## src/rtl/iir_par_gen.sv

```systemverilog
`default_nettype none
// ============================================================================
//  Module   : iir_par_gen
//  Purpose  : Two-path (even/odd polyphase) first-order look-ahead IIR filter
//             with shift-add coefficients, guard bits and optional output
//             saturation. Single clock domain, sample-valid strobe.
//
//             y[n] = x[n] + A(x[n-1]) + B(y[n-2])
//             A(v) = (v>>>A1) + (v>>>A2),  B(v) = (v>>>B1) + (v>>>B2)
//
//  Ports    : clk      - system clock, all logic on posedge
//             reset    - synchronous active-high reset
//             x_in     - signed input sample (W+1 bits)
//             x_valid  - x_in accepted on this posedge when high
//             bypass   - 1: y_out carries the delayed input sample
//             y_out    - signed output sample (W+1 bits), held between strobes
//             y_valid  - one-cycle strobe, y_out valid
//             ovf      - sticky saturation flag
//  Revision : 1.0  initial release
// ============================================================================
module iir_par_gen #(
    parameter int W   = 14,
    parameter int G   = 3,
    parameter int A1  = 1,
    parameter int A2  = 2,
    parameter int B1  = 1,
    parameter int B2  = 4,
    parameter int SAT = 1
) (
    input  logic         clk,
    input  logic         reset,
    input  logic [W:0]   x_in,
    input  logic         x_valid,
    input  logic         bypass,
    output logic [W:0]   y_out,
    output logic         y_valid,
    output logic         ovf
);

    localparam int c_WI = W + 1 + G;

    // Output clamp limits expressed in the internal width.
    localparam logic signed [c_WI-1:0] c_YMAX = {{(G+1){1'b0}}, {W{1'b1}}};
    localparam logic signed [c_WI-1:0] c_YMIN = {{(G+1){1'b1}}, {W{1'b0}}};

    // ------------------------------------------------------------------------
    // State
    // ------------------------------------------------------------------------
    logic signed [c_WI-1:0] r_xd;       // x[n-1], last accepted input
    logic signed [c_WI-1:0] r_yh_e;     // history of the even path
    logic signed [c_WI-1:0] r_yh_o;     // history of the odd path
    logic                   r_phase;    // 0 = even, toggles per accepted sample

    logic signed [c_WI-1:0] r_s1;       // stage 1: x[n] + A(x[n-1])
    logic                   r_s1_ph;
    logic                   r_s1_byp;
    logic        [W:0]      r_s1_x;     // raw input for the bypass path
    logic                   r_s1_vld;

    // ------------------------------------------------------------------------
    // Combinational datapath
    // ------------------------------------------------------------------------
    logic signed [c_WI-1:0] w_x_ext;
    logic signed [c_WI-1:0] w_a;
    logic signed [c_WI-1:0] w_yh;
    logic signed [c_WI-1:0] w_b;
    logic signed [c_WI-1:0] w_y;
    logic        [W:0]      w_yo;
    logic                   w_clamp;

    assign w_x_ext = {{G{x_in[W]}}, x_in};
    assign w_a     = (r_xd >>> A1) + (r_xd >>> A2);

    // The register of the sample's own phase was last written two accepted
    // samples ago, so it holds y[n-2] even for back-to-back input.
    assign w_yh    = r_s1_ph ? r_yh_o : r_yh_e;
    assign w_b     = (w_yh >>> B1) + (w_yh >>> B2);
    assign w_y     = r_s1 + w_b;

    generate
        if (SAT != 0) begin : g_sat
            always_comb begin
                w_yo    = w_y[W:0];
                w_clamp = 1'b0;
                if (w_y > c_YMAX) begin
                    w_yo    = c_YMAX[W:0];
                    w_clamp = 1'b1;
                end else if (w_y < c_YMIN) begin
                    w_yo    = c_YMIN[W:0];
                    w_clamp = 1'b1;
                end
            end
        end else begin : g_wrap
            assign w_yo    = w_y[W:0];
            assign w_clamp = 1'b0;
        end
    endgenerate

    // ------------------------------------------------------------------------
    // Stage 1: feed-forward term, input history and phase
    // ------------------------------------------------------------------------
    always_ff @(posedge clk) begin
        if (reset) begin
            r_xd     <= '0;
            r_phase  <= 1'b0;
            r_s1     <= '0;
            r_s1_ph  <= 1'b0;
            r_s1_byp <= 1'b0;
            r_s1_x   <= '0;
            r_s1_vld <= 1'b0;
        end else begin
            r_s1_vld <= x_valid;
            if (x_valid) begin
                r_s1     <= w_x_ext + w_a;
                r_s1_ph  <= r_phase;
                r_s1_byp <= bypass;
                r_s1_x   <= x_in;
                r_xd     <= w_x_ext;
                r_phase  <= ~r_phase;
            end
        end
    end

    // ------------------------------------------------------------------------
    // Stage 2: feedback term, history update and output
    // The history updates even in bypass so leaving bypass is transient-free.
    // ------------------------------------------------------------------------
    always_ff @(posedge clk) begin
        if (reset) begin
            r_yh_e  <= '0;
            r_yh_o  <= '0;
            y_out   <= '0;
            y_valid <= 1'b0;
            ovf     <= 1'b0;
        end else begin
            y_valid <= r_s1_vld;
            if (r_s1_vld) begin
                if (r_s1_ph) begin
                    r_yh_o <= w_y;
                end else begin
                    r_yh_e <= w_y;
                end
                y_out <= r_s1_byp ? r_s1_x : w_yo;
                if (w_clamp && !r_s1_byp) begin
                    ovf <= 1'b1;
                end
            end
        end
    end

endmodule
`default_nettype wire

```

## config.mk

```make
export PLATFORM = asap7
export DESIGN_NAME = iir_par_gen
export DESIGN_NICKNAME = d
export VERILOG_FILES = /design/src/rtl/iir_par_gen.sv
export SDC_FILE = /design/constraint.sdc
export NUM_CORES = 1
export LEC_CHECK = 0
export ABC_AREA = 1
export BUFFER_PORTS_ARGS = -buffer_cell BUFx4_ASAP7_75t_R
export CAP_MARGIN = 15
export CORE_MARGIN = 1
export CORE_UTILIZATION = 55
export CORNER = WC
export CTS_BUF_LIST = BUFx8_ASAP7_75t_R
export CTS_CLUSTER_DIAMETER = 25
export DETAILED_ROUTE_END_ITERATION = 8
export PLACE_DENSITY = 0.75
export SYNTH_ARGS = -nofsm -noshare
export SYNTH_HDL_FRONTEND = slang
export SYNTH_SLANG_ARGS = --single-unit
```

## constraint.sdc

```tcl
# times in ps, capacitances in fF
create_clock -name clk -period 2450 [get_ports clk]
set_clock_uncertainty 5 [all_clocks]
set_input_delay 122.5 -clock clk [delete_from_list [all_inputs] [get_ports clk]]
set_output_delay 122.5 -clock clk [all_outputs]
set_load 1 [all_outputs]
```

## asap7_excerpts/config.mk

```make
# Excerpt of asap7/config.mk
# A value set with ?= is a default, which the design's own settings replace.
export DONT_USE_CELLS          = *x1p*_ASAP7* *xp*_ASAP7*
export DONT_USE_CELLS          += SDF* ICG*
export MIN_ROUTING_LAYER       ?= M2
export MIN_CLK_ROUTING_LAYER   ?= M4
export MAX_ROUTING_LAYER       ?= M7
```

## asap7_excerpts/tech.lef

```lef
# Excerpt of asap7/lef/asap7_tech_1x_201209.lef
LAYER M1
  TYPE ROUTING ;
  DIRECTION VERTICAL ;
  PITCH 0.036 ;
  WIDTH 0.018 ;
END M1
LAYER M2
  TYPE ROUTING ;
  DIRECTION HORIZONTAL ;
  WIDTH 0.018 ;
  PITCH 0.045 0.036 ;
END M2
LAYER M3
  TYPE ROUTING ;
  DIRECTION VERTICAL ;
  PITCH 0.036 ;
  WIDTH 0.018 ;
END M3
LAYER M4
  TYPE ROUTING ;
  DIRECTION HORIZONTAL ;
  PITCH 0.048 ;
  WIDTH 0.024 ;
END M4
LAYER M5
  TYPE ROUTING ;
  DIRECTION VERTICAL ;
  PITCH 0.048 ;
  WIDTH 0.024 ;
END M5
LAYER M6
  TYPE ROUTING ;
  DIRECTION HORIZONTAL ;
  PITCH 0.064 ;
  WIDTH 0.032 ;
END M6
LAYER M7
  TYPE ROUTING ;
  DIRECTION VERTICAL ;
  PITCH 0.064 ;
  WIDTH 0.032 ;
  TYPE ROUTING ;
  DIRECTION VERTICAL ;
END M7
# Excerpt of asap7/lef/asap7sc7p5t_28_R_1x_220121a.lef
SITE asap7sc7p5t
  CLASS CORE ;
  SIZE 0.054 BY 0.270 ;
END asap7sc7p5t
```

## asap7_excerpts/setRC.tcl

```tcl
# Excerpt of asap7/setRC.tcl
# kohm/um and fF/um, for estimates until the routed wires are extracted.
set_layer_rc -layer M2 -resistance 4.62311E-02 -capacitance 1.84542E-01
set_layer_rc -layer M3 -resistance 3.63251E-02 -capacitance 1.53955E-01
set_layer_rc -layer M4 -resistance 2.03083E-02 -capacitance 1.89434E-01
set_layer_rc -layer M5 -resistance 1.93005E-02 -capacitance 1.71593E-01
set_layer_rc -layer M6 -resistance 1.18619E-02 -capacitance 1.76146E-01
set_layer_rc -layer M7 -resistance 1.25311E-02 -capacitance 1.47030E-01
set_wire_rc -signal -resistance 3.23151E-02 -capacitance 1.73323E-01
set_wire_rc -clock -resistance 5.13971E-02 -capacitance 1.44549E-01
```

## asap7_excerpts/cells.lib

```liberty
/* An excerpt, not the whole library; the values are those that the flow read. It holds, for a
   selection of cell families, the type with the most instances after synthesis of the first run. It
   also covers part of the worst setup path after layout of the first run. Some of that path's arcs
   have their delay table, with only the index points near the path's slews and loads. Where several
   tables fit an arc's edges, the slowest sets its delay; tables that set no delay on this path are
   left out. The other tables are samples, cut to their first index points. All files have the units
   and conditions of the first. Everything else is left out. */
/* asap7/lib/NLDM/asap7sc7p5t_AO_RVT_SS_nldm_211120.lib.gz */
library (asap7sc7p5t_AO_RVT_SS_nldm_211120) {
  delay_model : table_lookup;
  capacitive_load_unit (1,ff);
  leakage_power_unit : "1pW";
  time_unit : "1ps";
  voltage_unit : "1V";
  nom_temperature : 100;
  nom_voltage : 0.63;
  operating_conditions (PVT_0P63V_100C) {
    process : 1;
    temperature : 100;
    voltage : 0.63;
  }
  lu_table_template (delay_template_7x7_x1) {
    variable_1 : input_net_transition;
    variable_2 : total_output_net_capacitance;
  }
  cell (AO21x1_ASAP7_75t_R) {
    area : 0.08748;
    pin (Y) {
      direction : output;
      function : "(A1 * A2) + (B)";
      max_capacitance : 46.08;
      timing () {
        related_pin : "A2";
        timing_sense : positive_unate;
        timing_type : combinational;
        cell_fall (delay_template_7x7_x1) {
          index_1 ("20, 40, 80");
          index_2 ("0.72, 1.44, 2.88");
          values ( \
            "32.7014, 37.2763, 45.1823", \
            "38.4522, 42.9665, 50.8931", \
            "46.2973, 51.1757, 59.4184" \
          );
        }
      }
    }
    pin (A1) {
      direction : input;
      capacitance : 0.514506;
    }
    pin (A2) {
      direction : input;
      capacitance : 0.528252;
    }
    pin (B) {
      direction : input;
      capacitance : 0.529141;
    }
  }
  cell (AOI21x1_ASAP7_75t_R) {
    area : 0.11664;
    leakage_power () {
      value : 1808.77;
    }
    pin (Y) {
      direction : output;
      function : "(!A1 * !B) + (!A2 * !B)";
      max_capacitance : 23.04;
    }
    pin (A1) {
      direction : input;
      capacitance : 1.02945;
    }
    pin (A2) {
      direction : input;
      capacitance : 0.885352;
    }
    pin (B) {
      direction : input;
      capacitance : 1.06635;
    }
  }
}
/* asap7/lib/NLDM/asap7sc7p5t_INVBUF_RVT_SS_nldm_220122.lib.gz */
library (asap7sc7p5t_INVBUF_RVT_SS_nldm_211120) {
  cell (INVx1_ASAP7_75t_R) {
    area : 0.04374;
    leakage_power () {
      value : 707.158;
    }
    pin (Y) {
      direction : output;
      function : "!A";
      max_capacitance : 46.08;
    }
    pin (A) {
      direction : input;
      capacitance : 0.578766;
    }
  }
}
/* asap7/lib/NLDM/asap7sc7p5t_OA_RVT_SS_nldm_211120.lib.gz */
library (asap7sc7p5t_OA_RVT_SS_nldm_211120) {
  lu_table_template (delay_template_7x7_x1) {
    variable_1 : input_net_transition;
    variable_2 : total_output_net_capacitance;
  }
  cell (OA21x2_ASAP7_75t_R) {
    area : 0.10206;
    leakage_power () {
      value : 2495.68;
    }
    pin (Y) {
      direction : output;
      function : "(A1 * B) + (A2 * B)";
      max_capacitance : 92.16;
    }
    pin (A1) {
      direction : input;
      capacitance : 0.513005;
    }
    pin (A2) {
      direction : input;
      capacitance : 0.542924;
    }
    pin (B) {
      direction : input;
      capacitance : 0.531608;
    }
  }
  cell (OAI21x1_ASAP7_75t_R) {
    area : 0.11664;
    pin (Y) {
      direction : output;
      function : "(!A1 * !A2) + (!B)";
      max_capacitance : 46.08;
      timing () {
        related_pin : "B";
        timing_sense : negative_unate;
        timing_type : combinational;
        when : "(!A1 * A2)";
        cell_fall (delay_template_7x7_x1) {
          index_1 ("10, 20, 40");
          index_2 ("1.44, 2.88, 5.76");
          values ( \
            "16.2643, 22.6897, 35.372", \
            "19.6217, 26.0018, 38.6751", \
            "25.5968, 32.918, 45.6785" \
          );
        }
      }
    }
    pin (A1) {
      direction : input;
      capacitance : 1.02824;
    }
    pin (A2) {
      direction : input;
      capacitance : 0.874367;
    }
    pin (B) {
      direction : input;
      capacitance : 1.16756;
    }
  }
}
/* asap7/lib/NLDM/asap7sc7p5t_SEQ_RVT_SS_nldm_220123.lib */
library (asap7sc7p5t_SEQ_RVT_SS_nldm_220123) {
  power_lut_template (passive_power_template_7x1) {
    variable_1 : input_transition_time;
  }
  cell (DFFHQNx1_ASAP7_75t_R) {
    area : 0.2916;
    leakage_power () {
      value : 3148.24;
    }
    pin (QN) {
      direction : output;
      function : "IQN";
      max_capacitance : 46.08;
    }
    pin (CLK) {
      direction : input;
      capacitance : 0.446638;
      internal_power () {
        when : "(!D * !QN)";
        fall_power (passive_power_template_7x1) {
          index_1 ("5, 10");
          values ( \
            "0.451302, 0.449199" \
          );
        }
      }
    }
    pin (D) {
      direction : input;
      capacitance : 0.524726;
    }
    ff (IQN,IQNN) {
      clocked_on : "CLK";
      next_state : "!D";
    }
  }
}
/* asap7/lib/NLDM/asap7sc7p5t_SIMPLE_RVT_SS_nldm_211120.lib.gz */
library (asap7sc7p5t_SIMPLE_RVT_SS_nldm_211120) {
  lu_table_template (delay_template_7x7_x1) {
    variable_1 : input_net_transition;
    variable_2 : total_output_net_capacitance;
  }
  cell (FAx1_ASAP7_75t_R) {
    area : 0.20412;
    pin (CON) {
      direction : output;
      function : "(!A * !B) + (!A * !CI) + (!B * !CI)";
      max_capacitance : 46.08;
      timing () {
        related_pin : "CI";
        timing_sense : negative_unate;
        timing_type : combinational;
        when : "(!A * B)";
        cell_rise (delay_template_7x7_x1) {
          index_1 ("20, 40, 80");
          index_2 ("1.44, 2.88, 5.76, 11.52");
          values ( \
            "41.5366, 60.1928, 97.097, 170.549", \
            "47.5405, 66.3862, 103.154, 176.615", \
            "60.1423, 78.7871, 115.905, 189.378" \
          );
        }
      }
    }
    pin (SN) {
      direction : output;
      function : "(A * B * !CI) + (A * !B * CI) + (!A * B * CI) + (!A * !B * !CI)";
      max_capacitance : 46.08;
    }
    pin (A) {
      direction : input;
      capacitance : 1.68142;
    }
    pin (B) {
      direction : input;
      capacitance : 1.83977;
    }
    pin (CI) {
      direction : input;
      capacitance : 1.3961;
    }
  }
  cell (NOR2x1_ASAP7_75t_R) {
    area : 0.08748;
    pin (Y) {
      direction : output;
      function : "(!A * !B)";
      max_capacitance : 46.08;
      timing () {
        related_pin : "B";
        timing_sense : negative_unate;
        timing_type : combinational;
        cell_fall (delay_template_7x7_x1) {
          index_1 ("160, 320");
          index_2 ("0.72, 1.44, 2.88");
          values ( \
            "38.4387, 48.4326, 64.1508", \
            "53.7454, 67.3051, 89.0294" \
          );
        }
      }
    }
    pin (A) {
      direction : input;
      capacitance : 0.940205;
    }
    pin (B) {
      direction : input;
      capacitance : 0.955654;
    }
  }
  cell (XNOR2x2_ASAP7_75t_R) {
    area : 0.16038;
    pin (Y) {
      direction : output;
      function : "(A * B) + (!A * !B)";
      max_capacitance : 92.16;
      timing () {
        related_pin : "B";
        timing_sense : negative_unate;
        timing_type : combinational;
        when : "!A";
        cell_rise (delay_template_7x7_x1) {
          index_1 ("20, 40, 80");
          index_2 ("2.88, 5.76");
          values ( \
            "52.0103, 61.6559", \
            "57.6436, 67.4198", \
            "65.4359, 75.0696" \
          );
        }
      }
    }
    pin (A) {
      direction : input;
      capacitance : 0.902191;
    }
    pin (B) {
      direction : input;
      capacitance : 0.858791;
    }
  }
}
```

### Use of the excerpt's cells after synthesis of the first run

Instances and area
* INVx1: count 104, total area 4.549 sq um
* DFFHQNx1: count 86, total area 25.078 sq um
* AOI21x1: count 74, total area 8.631 sq um
* OA21x2: count 72, total area 7.348 sq um
* AO21x1: count 60, total area 5.249 sq um
* NOR2x1: count 44, total area 3.849 sq um
* OAI21x1: count 37, total area 4.316 sq um
* FAx1: count 36, total area 7.348 sq um
* XNOR2x2: count 11, total area 1.764 sq um
* types not in the excerpt (22): count 174, total area 18.648 sq um
* total: count 698, total area 86.780 sq um

### Cell delays on the worst setup path of the routed design of the first run

Extracted parasitics: loads include the wires, and delays are computed at the effective capacitance, not at the whole load.

* path type: register to register
* clock arrival at the launching flip-flop: 76.3 ps

Arc by arc
* DFFHQNx1: pins CLK to QN, edge in and out rise to rise, input wire delay 0.0 ps, slew at the input 23.9 ps, load capacitance 0.52 fF, cell delay 73.6 ps
* BUFx2: pins A to Y, edge in and out rise to rise, input wire delay 0.0 ps, slew at the input 24.4 ps, load capacitance 23.61 fF, cell delay 98.6 ps
* INVx8: pins A to Y, edge in and out rise to fall, input wire delay 11.0 ps, slew at the input 188.5 ps, load capacitance 21.62 fF, cell delay 58.4 ps
* OR2x2: pins B to Y, edge in and out fall to fall, input wire delay 5.9 ps, slew at the input 82.4 ps, load capacitance 0.56 fF, cell delay 52.0 ps
* OA21x2: pins B to Y, edge in and out fall to fall, input wire delay 0.0 ps, slew at the input 15.7 ps, load capacitance 2.24 fF, cell delay 31.1 ps
* FAx1: pins CI to CON, edge in and out fall to rise, input wire delay 0.3 ps, slew at the input 25.5 ps, load capacitance 5.60 fF, cell delay 96.6 ps
* FAx1: pins CON to SN, edge in and out rise to fall, input wire delay 0.0 ps, slew at the input 190.3 ps, load capacitance 3.01 fF, cell delay 78.7 ps
* XOR2x2: pins B to Y, edge in and out fall to rise, input wire delay 0.3 ps, slew at the input 145.9 ps, load capacitance 3.21 fF, cell delay 88.3 ps
* NOR2x1: pins A to Y, edge in and out rise to fall, input wire delay 0.6 ps, slew at the input 35.3 ps, load capacitance 1.40 fF, cell delay 26.4 ps
* AO21x1: pins A2 to Y, edge in and out fall to fall, input wire delay 0.1 ps, slew at the input 26.0 ps, load capacitance 1.21 fF, cell delay 37.5 ps
* AOI21x1: pins B to Y, edge in and out fall to rise, input wire delay 0.1 ps, slew at the input 20.0 ps, load capacitance 1.19 fF, cell delay 22.5 ps
* OAI21x1: pins B to Y, edge in and out rise to fall, input wire delay 0.0 ps, slew at the input 29.8 ps, load capacitance 2.13 fF, cell delay 25.8 ps
* XNOR2x2: pins B to Y, edge in and out fall to rise, input wire delay 0.1 ps, slew at the input 34.5 ps, load capacitance 4.31 fF, cell delay 60.8 ps
* AOI21x1: pins B to Y, edge in and out rise to fall, input wire delay 0.1 ps, slew at the input 40.5 ps, load capacitance 1.10 fF, cell delay 21.5 ps
* AOI21x1: pins A2 to Y, edge in and out fall to rise, input wire delay 0.1 ps, slew at the input 24.2 ps, load capacitance 16.11 fF, cell delay 114.8 ps
* NOR2x1: pins B to Y, edge in and out rise to fall, input wire delay 5.2 ps, slew at the input 249.2 ps, load capacitance 1.90 fF, cell delay 65.0 ps
* NAND2x1: pins A to Y, edge in and out fall to rise, input wire delay 0.1 ps, slew at the input 70.5 ps, load capacitance 1.03 fF, cell delay 37.3 ps
* AOI21x1: pins A2 to Y, edge in and out rise to fall, input wire delay 0.1 ps, slew at the input 39.1 ps, load capacitance 0.83 fF, cell delay 19.0 ps

* arrival: 1108.5 ps
* required time: 2516.2 ps
* setup slack: 1407.7 ps

==> impl_metrics.yaml, run 1 <==
yosys:
  synthTopCellsByArea: "DFFHQNx1 29%, AOI21x1 9.9%, FAx1 8.5%"
  syn_area_sq_um: 86.8
  synth_seq_area_share_pct: 28.9
  synth_top_area_cell: "DFFHQNx1"
  yosysMostFrequentCell: "INVx1"
  yosys-top-cells-count: "104 x INVx1, 86 x DFFHQNx1, 74 x AOI21x1"
  yosysUniqueCellTypes: 31
  avgSynthCellArea_sq_um: 0.124
  synth_ff_type: "DFFHQNx1"
  synth_nets: 753
  yosys.area.top_type_share_pct: 28.9
  yosys_warnings: 1
  synth-seq-cells: 86
  async_reset_ff_share_pct: 0
  synthCells: 698
detailed_routing:
  antenna_left: 0
  num_vias: 5769
  routed_via_density: 7.11
  drc: 0
  drt_iter0_drc: 67
  dr.pass1.iters: 4
  wl_um: 1640
  wl_per_cell_um: 2.02
finish:
  layout-drive-gt1-share_pct: 28.5
  nets: 770
  fin_area_sq_um: 92.7
  diodes: 0
  area_delta_synth_final_pct: 6.79
  final_cells: 811
  multiInputGateArea_sq_um: 54.0
  n_fill_cell: 811
  finish.utilization_pct: 59.6
  seq_area_sq_um: 25.1
setup_path:
  cp-start-kind: "flip-flop"
  path_buf_inv: 2
  cp.depth: 16
  cpMaxStageDelayCell: "FAx1"
  crit_path_end_kind: "flip-flop"
  cp_slowest_stage_delay_ps: 175
  cp.required_ps: 2516
  cpMostUsedCell: "AOI21x1"
  crit_chain: "BUFx2 > INVx8 > OR2x2 > OA21x2 > FAx1 > XOR2x2 > NOR2x1 > AO21x1 > AOI21x1 > OAI21x1 > XNOR2x2 > AOI21x1 > AOI21x1 > NOR2x1 > NAND2x1 > AOI21x1"
  r2r_cells: 16
  cp_top_family: "compound AO/OA/AOI/OAI gates"
  worstPathMaxFanout: 26
  arrival_ps: 1109
  critPathKind: "flip-flop to flip-flop"
cts:
  cts_tree: "built"
  numCtsBuffers: 9
  ctsHtreeMaxLevel: 3
  cts_setup_buffers: 0
  postCtsHoldBufs: 0
  numClockSinks: 86
  clkTransAtPathRegs_ps: 25
  cts_resized: 0
  clk_latency_ps: 78
  cts-root-buf: "BUFx8"
  cts.path.max_buffers: 2
timing:
  setup_tns_ps: 0
  relSlewSlack_pct: 22.1
  setup_ws_ps: 1408
  timing.final.hold_violations: 0
  finalCriticalPeriod_ps: 1042
  worst_pin_slew_ps: 249
  whs_ps: 74.3
  drv_slew: 0
  finalSetupViolCount: 0
  max_freq_mhz: 959
  rsz0062_at_grt: "false"
  final.period_utilization_pct: 42.5
global_routing:
  grt_usage_pct: 9.87
  grt_busiest_layer: "M2"
  grt_use_m3_pct: 20.5
  grt_pass1_wl_um: 2680
  grtUsagem4_pct: 2.03
  grt_overflow_total: 0
  grt_max_degree: 46
  grt_pass1_vias: 5541
  m2_usage_pct: 22.5
power_and_ir_drop:
  powerDensity_nw_per_um2: 1360
  totalPowerFinal_mw: 0.126
  irDropWorstVdd_mv: 0.401
  leakagePower_nw: 1040
floorplan:
  rows: 46
  die_area_sq_um: 212
  dieWidth_um: 14.6
  die_h_um: 14.6
  start_util_pct: 55.8
  io_pins: 36
  core_area_sq_um: 156
hold_path:
  holdCritPathClass: "flip-flop to flip-flop"
  whs_path_depth: 1
placement:
  placed_area_sq_um: 90.6
  routabilityCongestion: 0.600
  dp.cells: 796
  pre_cts_ws_ps: 1416
  io_buffers: 35
  hpwl_um: 1270
status:
  status: "completed"
job:
  drv_cap: 0
[state kept, by name, summed over array words and instances, names as in the netlist]
name,flops
ovf,1
r_yh_e,17
r_s1_byp,1
r_s1_ph,1
r_phase,1
r_s1_x,15
r_s1,16
y_valid,1
r_yh_o,17
r_s1_vld,1
y_out,15
[path summary, 6_finish.rpt]
kind / from / to / slack (ps)
hold reg to reg: ovf / ovf / 74
setup reg to reg: r_s1_ph / y_out[2] / 1408
hold / removal: ovf / ovf / 74
setup / recovery: r_s1_ph / y_out[2] / 1408
[layer usage]
layer | up-vias | wire length (um)
M1 | 2203 | -
M2 | 3235 | 643
M3 | 292 | 832
M4 | 39 | 120
M5 | 0 | 40
M6 | 0 | 0
M7 | - | 0
[cell families (layout without fill, tap and decap cells)]
| group | after synthesis | after routing | share of synthesized area [%] |
|---|---|---|---|
| buf+inv | 141 | 162 | 8.82 |
| fa+ha+maj | 38 | 38 | 8.77 |
| compound gates | 254 | 254 | 31.1 |
| simple gates | 141 | 141 | 15.4 |
| xor+xnor | 38 | 38 | 7.02 |
| flops | 86 | 86 | 28.9 |
[layout make-up]
cell class	instances	area share, %
multi-input combinational	471	58.3
inverter	108	5.32
clock buffer	10	1.89
clock inverter	5	0.346
sequential	86	27.1
timing repair buffer	39	4.17
tap	92	2.89
[where the power goes]
part           total (mW)  internal (mW)  switching (mW)
Clock              0.0226         0.0113          0.0112
Sequential         0.0391         0.0372         0.00161
Combinational      0.0645         0.0270          0.0367
Total               0.126         0.0755          0.0496
[cells in the final DEF, fill, tap and decap left out, drive strengths merged]
cell type and n:
OR2 6, AO32 1, AO221 3, NOR2 44, XNOR2 11, MAJ 2, AND3 4, OAI21 37
DFFHQN 86, AOI21 74, AO22 1, AND2 19, NAND3 5, NOR3 4, NAND2 59, OA22 1
INV 113, XOR2 27, OA211 4, AOI22 1, BUF 49, AO21 60, FA 36, OA21 72
[worst reg2reg max path, stage delays in order (launching register included)]
cell      delay (ps)
DFFHQNx1          74
BUFx2             99
INVx8             69
OR2x2             58
OA21x2            31
FAx1             176
XOR2x2            89
NOR2x1            27
AO21x1            38
AOI21x1           23
OAI21x1           26
XNOR2x2           61
AOI21x1           22
AOI21x1          115
NOR2x1            70
NAND2x1           37
AOI21x1           19
No activity file was read; power rests on OpenSTA's default activity.
==> run 2, diff against run 1 <==
- ABC_AREA: 1 -> 0
- PLACE_DENSITY: 0.75 -> 0.78
- clock period: 2450 -> 950 ps (I/O delays scaled with it)
==> impl_metrics.yaml, run 2 <==
power_and_ir_drop:
  powerDensity_nw_per_um2: 3650
  irDropWorstVdd_mv: 1.06
  leakagePower_nw: 1050
  totalPowerFinal_mw: 0.339
hold_path:
  holdCritPathClass: "input port to flip-flop"
  hold_start: "reset"
  hold_end: "r_phase"
  whs_path_depth: 3
yosys:
  synth-xor-area-share_pct: 8.74
  synthCells: 720
  synth_comb_area_leader: "compound AO/OA/AOI/OAI gates"
  synth_ff_type: "DFFHQNx1"
  avgSynthCellArea_sq_um: 0.124
  yosys.area.top_type_share_pct: 28.2
  async_reset_ff_share_pct: 0
  yosys_warnings: 1
  synth_top_area_cell: "DFFHQNx1"
  synth_simple_gate_area_share_pct: 18.0
  synth_compound_area_share_pct: 20.2
  yosysMostFrequentCell: "BUFx2"
  yosysUniqueCellTypes: 37
  synth-adder-area-share_pct: 11.5
  syn_area_sq_um: 88.9
  synthTopCellsByArea: "DFFHQNx1 28%, OA211x2 9.8%, NAND2x1 9.0%"
  synth_seq_area_share_pct: 28.2
  synth_nets: 775
  synth-seq-cells: 86
  yosys-top-cells-count: "102 x BUFx2, 91 x NAND2x1, 87 x INVx1"
timing:
  finalCriticalPeriod_ps: 952
  whs_ps: 12.6
  timing.final.hold_violations: 0
  rsz0062_at_grt: "true"
  setup_ws_ps: -1.77
  final.period_utilization_pct: 100
  setup_tns_ps: -1.77
  drv_slew: 0
  relSlewSlack_pct: 30.2
  worst_pin_slew_ps: 223
  max_freq_mhz: 1050
  finalSetupViolCount: 1
job:
  drv_cap: 0
detailed_routing:
  m3_wirelength_um: 786
  drc: 0
  wl_m2_um: 560
  routed_via_density: 7.17
  wl_um: 1520
  antenna_left: 0
  drt_iter0_drc: 135
  wl_per_cell_um: 1.91
  dr.pass1.iters: 4
  route.m4.wl_um: 149
  num_vias: 5715
cts:
  numCtsBuffers: 9
  clk_latency_ps: 77
  clkTransAtPathRegs_ps: 25
  ctsHtreeMaxLevel: 3
  cts-root-buf: "BUFx8"
  cts_tree: "built"
  cts.path.max_buffers: 2
  numClockSinks: 86
setup_path:
  crit_path_end_kind: "flip-flop"
  r2r_cells: 20
  cp_slowest_stage_delay_ps: 96
  worstPathMaxFanout: 2
  arrival_ps: 1002
  timing.rr.end: "r_s1[14]"
  rr_startpoint: "r_s1_x[3]"
  critPathKind: "flip-flop to flip-flop"
  cpMaxStageDelayCell: "FAx1"
  r2r_slack_ps: -2
  crit_chain: "INVx2 > FAx1 > NOR2x1 > FAx1 > MAJx2 > MAJx2 > MAJx2 > MAJx2 > MAJx2 > MAJx2 > INVx2 > FAx1 > MAJx2 > MAJx2 > INVx2 > MAJx2 > MAJx2 > FAx1 > NAND2x1 > OA211x2"
  cpMostUsedCell: "MAJx2"
  cp.required_ps: 1000
  cp-start-kind: "flip-flop"
finish:
  area_delta_synth_final_pct: 4.28
  nets: 756
  finish.utilization_pct: 58.8
  diodes: 0
  top_regs: "r_yh_e (17), r_yh_o (17), r_s1 (16)"
  multiInputGateArea_sq_um: 52.1
  mostFrequentLayoutCells: "91 x NAND2x1, 86 x DFFHQNx1, 81 x INVx1"
  seq_area_sq_um: 25.1
  layout-drive-gt1-share_pct: 43.4
  n_fill_cell: 747
  final_cells: 797
  final_common_cell: "NAND2x1"
status:
  violations: "setup timing"
  status: "finished with violations"
global_routing:
  grt_usage_pct: 8.81
  grt_max_degree: 46
  grt_pass1_vias: 5301
  grt_pass1_wl_um: 2490
  grt_overflow_total: 0
floorplan:
  start_util_pct: 56.4
  rows: 46
  dieWidth_um: 14.7
  die_h_um: 14.7
  core_area_sq_um: 158
  die_area_sq_um: 217
  io_pins: 36
placement:
  io_buffers: 35
  routabilityCongestion: 0.546
  hpwl_um: 1220
  dp.cells: 771
==> run 2: cell type report <==
| class | count | area share [%] |
|---|---|---|
| multi-input cells | 439 | 56.1 |
| well taps | 92 | 2.89 |
| clock inverters | 5 | 0.330 |
| repair buffers | 78 | 7.51 |
| inverters | 87 | 4.20 |
| clock buffers | 10 | 1.89 |
| flip-flops and latches | 86 | 27.0 |
==> run 2: critical path: cells and delay by family (launching register included) <==
kind            cells  cell delay [ps]
buf+inv             3               52
flops               1               87
compound gates      1               41
fa+ha+maj          14              676
simple gates        2               67
==> run 2: worst max-delay path by stage <==
stage	startpoint	end	slack, ps	cells past startpoint
finish	r_s1_x[3]	r_s1[14]	-2	20
global route	r_s1_x[3]	r_s1[14]	-34	20
CTS	r_s1_x[3]	r_s1[14]	3	20
detailed placement	r_s1_x[3]	r_s1[14]	-18	19
global placement	r_s1_x[3]	r_s1[14]	-3	19
floorplan	r_s1_x[3]	r_s1[14]	-53	21
==> run 2: per-stage QoR <==
stage | setup WS [ps] | area (sq um)
CTS | 3.11 | 92.5
global placement | -3.24 | 89.8
detailed placement | -18.1 | 89.8
finish | -1.77 | 92.7
global route | -34.0 | 92.7
floorplan | -52.8 | 89.4
==> run 2: kinds of logic after synthesis <==
logic type / count (synthesis)
buffers and inverters: 195
XOR/XNOR: 48
AND/OR/NAND/NOR: 178
AO/OA/AOI/OAI: 155
adder cells (fa/ha/maj): 58
flip-flops: 86
==> run 2: report_power, final <==
| part | leakage, nW | switching, mW | internal (mW) |
|---|---|---|---|
| combinational | 778 | 0.0871 | 0.0910 |
| sequential | 236 | 0.00580 | 0.0971 |
| clock | 36.9 | 0.0279 | 0.0291 |
==> run 2: timing repair <==
action	4_1_cts	5_1_grt
setup buffers	7	3
resized for setup	1	1
endpoints found under the setup margin	6	13
endpoints found under the hold margin	1	0
hold buffers	1	0
pin swaps	9	1
==> run 2: per-layer routing <==
metal / share of wire, % / track usage, %
M7: 0 / 0
M6: 0 / 0
M5: 1.6 / 1.68
M4: 9.8 / 1.76
M3: 52 / 18.5
M2: 37 / 20.6
==> run 3, diff against run 2 <==
==> constraint.sdc (replaced) <==
# times in ps, capacitances in fF
create_clock -name clk -period 950 [get_ports clk]
set_clock_uncertainty 5 [all_clocks]
set_input_delay 142.5 -clock clk [delete_from_list [all_inputs] [get_ports clk]]
set_output_delay 142.5 -clock clk [all_outputs]
set_load 1 [all_outputs]
==> impl_metrics.yaml, run 3 (synthesis results as in run 2) <==
setup_path:
  r2r_slack_ps: 8
  arrival_ps: 995
  crit_end: "r_s1[1]"
  crit_path_end_kind: "flip-flop"
  cpMostUsedCell: "BUFx2"
  worstPathMaxFanout: 2
  crit_start: "r_s1_x[3]"
  timing.rr.end: "r_s1[1]"
  cp.required_ps: 1003
  rr_startpoint: "r_s1_x[3]"
  critPathKind: "flip-flop to flip-flop"
  cpMaxStageDelayCell: "DFFHQNx1"
  cp_slowest_stage_delay_ps: 87
  cp-start-kind: "flip-flop"
  r2r_cells: 27
global_routing:
  grt_pass1_wl_um: 2520
  grt_pass1_vias: 5376
  grt_usage_pct: 9.00
  grt_max_degree: 55
  grt_overflow_total: 0
floorplan:
  dieWidth_um: 14.7
  rows: 46
  die_area_sq_um: 217
  core_area_sq_um: 158
  die_h_um: 14.7
  io_pins: 36
  start_util_pct: 56.4
cts:
  numCtsBuffers: 9
  cts.path.max_buffers: 2
  clkTransAtPathRegs_ps: 25
  ctsHtreeMaxLevel: 3
  cts_tree: "built"
  clk_latency_ps: 77
  numClockSinks: 86
  cts-root-buf: "BUFx8"
timing:
  relSlewSlack_pct: 27.0
  final.period_utilization_pct: 99.2
  drv_slew: 0
  setup_tns_ps: 0
  finalSetupViolCount: 0
  finalCriticalPeriod_ps: 942
  max_freq_mhz: 1060
  rsz0062_at_grt: "true"
  worst_pin_slew_ps: 234
  timing.final.hold_violations: 0
  setup_ws_ps: 7.69
detailed_routing:
  dr.pass1.iters: 4
  antenna_left: 0
  num_vias: 5793
  wl_per_cell_um: 1.88
  routed_via_density: 7.06
  drc: 0
  wl_um: 1540
  drt_iter0_drc: 163
hold_path:
  holdCritPathClass: "input port to flip-flop"
  whs_path_depth: 2
finish:
  area_delta_synth_final_pct: 6.07
  top_regs: "r_yh_e (17), r_yh_o (17), r_s1 (16)"
  final_common_cell: "NAND2x1"
  diodes: 0
  nets: 778
  mostFrequentLayoutCells: "91 x NAND2x1, 87 x INVx1, 86 x DFFHQNx1"
  n_fill_cell: 721
  layout-drive-gt1-share_pct: 44.5
placement:
  hpwl_um: 1180
  pre_cts_ws_ps: -100
  routabilityCongestion: 0.543
  io_buffers: 35
job:
  drv_cap: 0
status:
  status: "completed"
power_and_ir_drop:
  leakagePower_nw: 1070
  powerDensity_nw_per_um2: 3630
  irDropWorstVdd_mv: 1.23
  totalPowerFinal_mw: 0.342
[run 3: layer usage]
layer | wire length (um) | vias up | share of wire [%] | global-route usage (%)
M1 | - | 2267 | - | -
M2 | 571 | 3175 | 37 | 20.6
M3 | 806 | 320 | 52 | 19.2
M4 | 133 | 31 | 8.6 | 1.59
M5 | 28 | 0 | 1.8 | 2.08
M6 | 0 | 0 | 0 | 0
M7 | 0 | - | 0 | 0
[run 3: how the worst min path moves through the flow]
stage,endpoint,slack (ps),startpoint
after detailed placement,ovf,91,ovf
after CTS,r_phase,84,reset
after global routing,r_phase,83,reset
final,r_phase,85,reset
after global placement,r_phase,90,r_phase
after floorplan,r_phase,86,r_phase
[run 3: power by group]
part / total [mW] / leakage (nW) / internal, mW / switching [mW]
clock network: 0.0559 / 35.5 / 0.0289 / 0.0269
registers: 0.103 / 236 / 0.0971 / 0.00578
logic: 0.183 / 797 / 0.0943 / 0.0883
total: 0.342 / 1070 / 0.220 / 0.121
[run 3: timing repair]
action                     4_1_cts  5_1_grt
hold buffers                     0        0
setup endpoints to repair        9       11
gates cloned                     0        0
gates resized for setup          1        3
pin swaps                        9        5
setup buffers                   31        5
[run 3: stage by stage]
stage	util (%)	cells	hold slack (ps)	area, sq um
after detailed placement	56.8	769	90.8	89.6
after global placement	56.8	769	89.6	89.6
after global routing	59.9	820	82.6	94.3
final	59.9	820	85.0	94.3
after CTS	59.6	816	84.3	93.9
after floorplan	-	720	86.3	89.3
[run 3: layout make-up]
type                            instances  area, sq um  share of cell area [%]
Multi-Input combinational cell        439         52.1                    55.3
Clock inverter                          6        0.277                   0.294
Inverter                               87         3.88                    4.11
Sequential cell                        86         25.1                    26.6
Clock buffer                           10         1.75                    1.85
Timing Repair Buffer                  100         8.54                    9.06
Tap cell                               92         2.68                    2.84
[run 3: worst max-delay path, delay by kind of cell (launching register included)]
family / cells / cell delay, ps
AOI/OAI and AO/OA: 1 / 36
adders and majority gates: 1 / 61
DFF: 1 / 87
xor gates and xnor gates: 1 / 47
buffers and inverters: 24 / 686
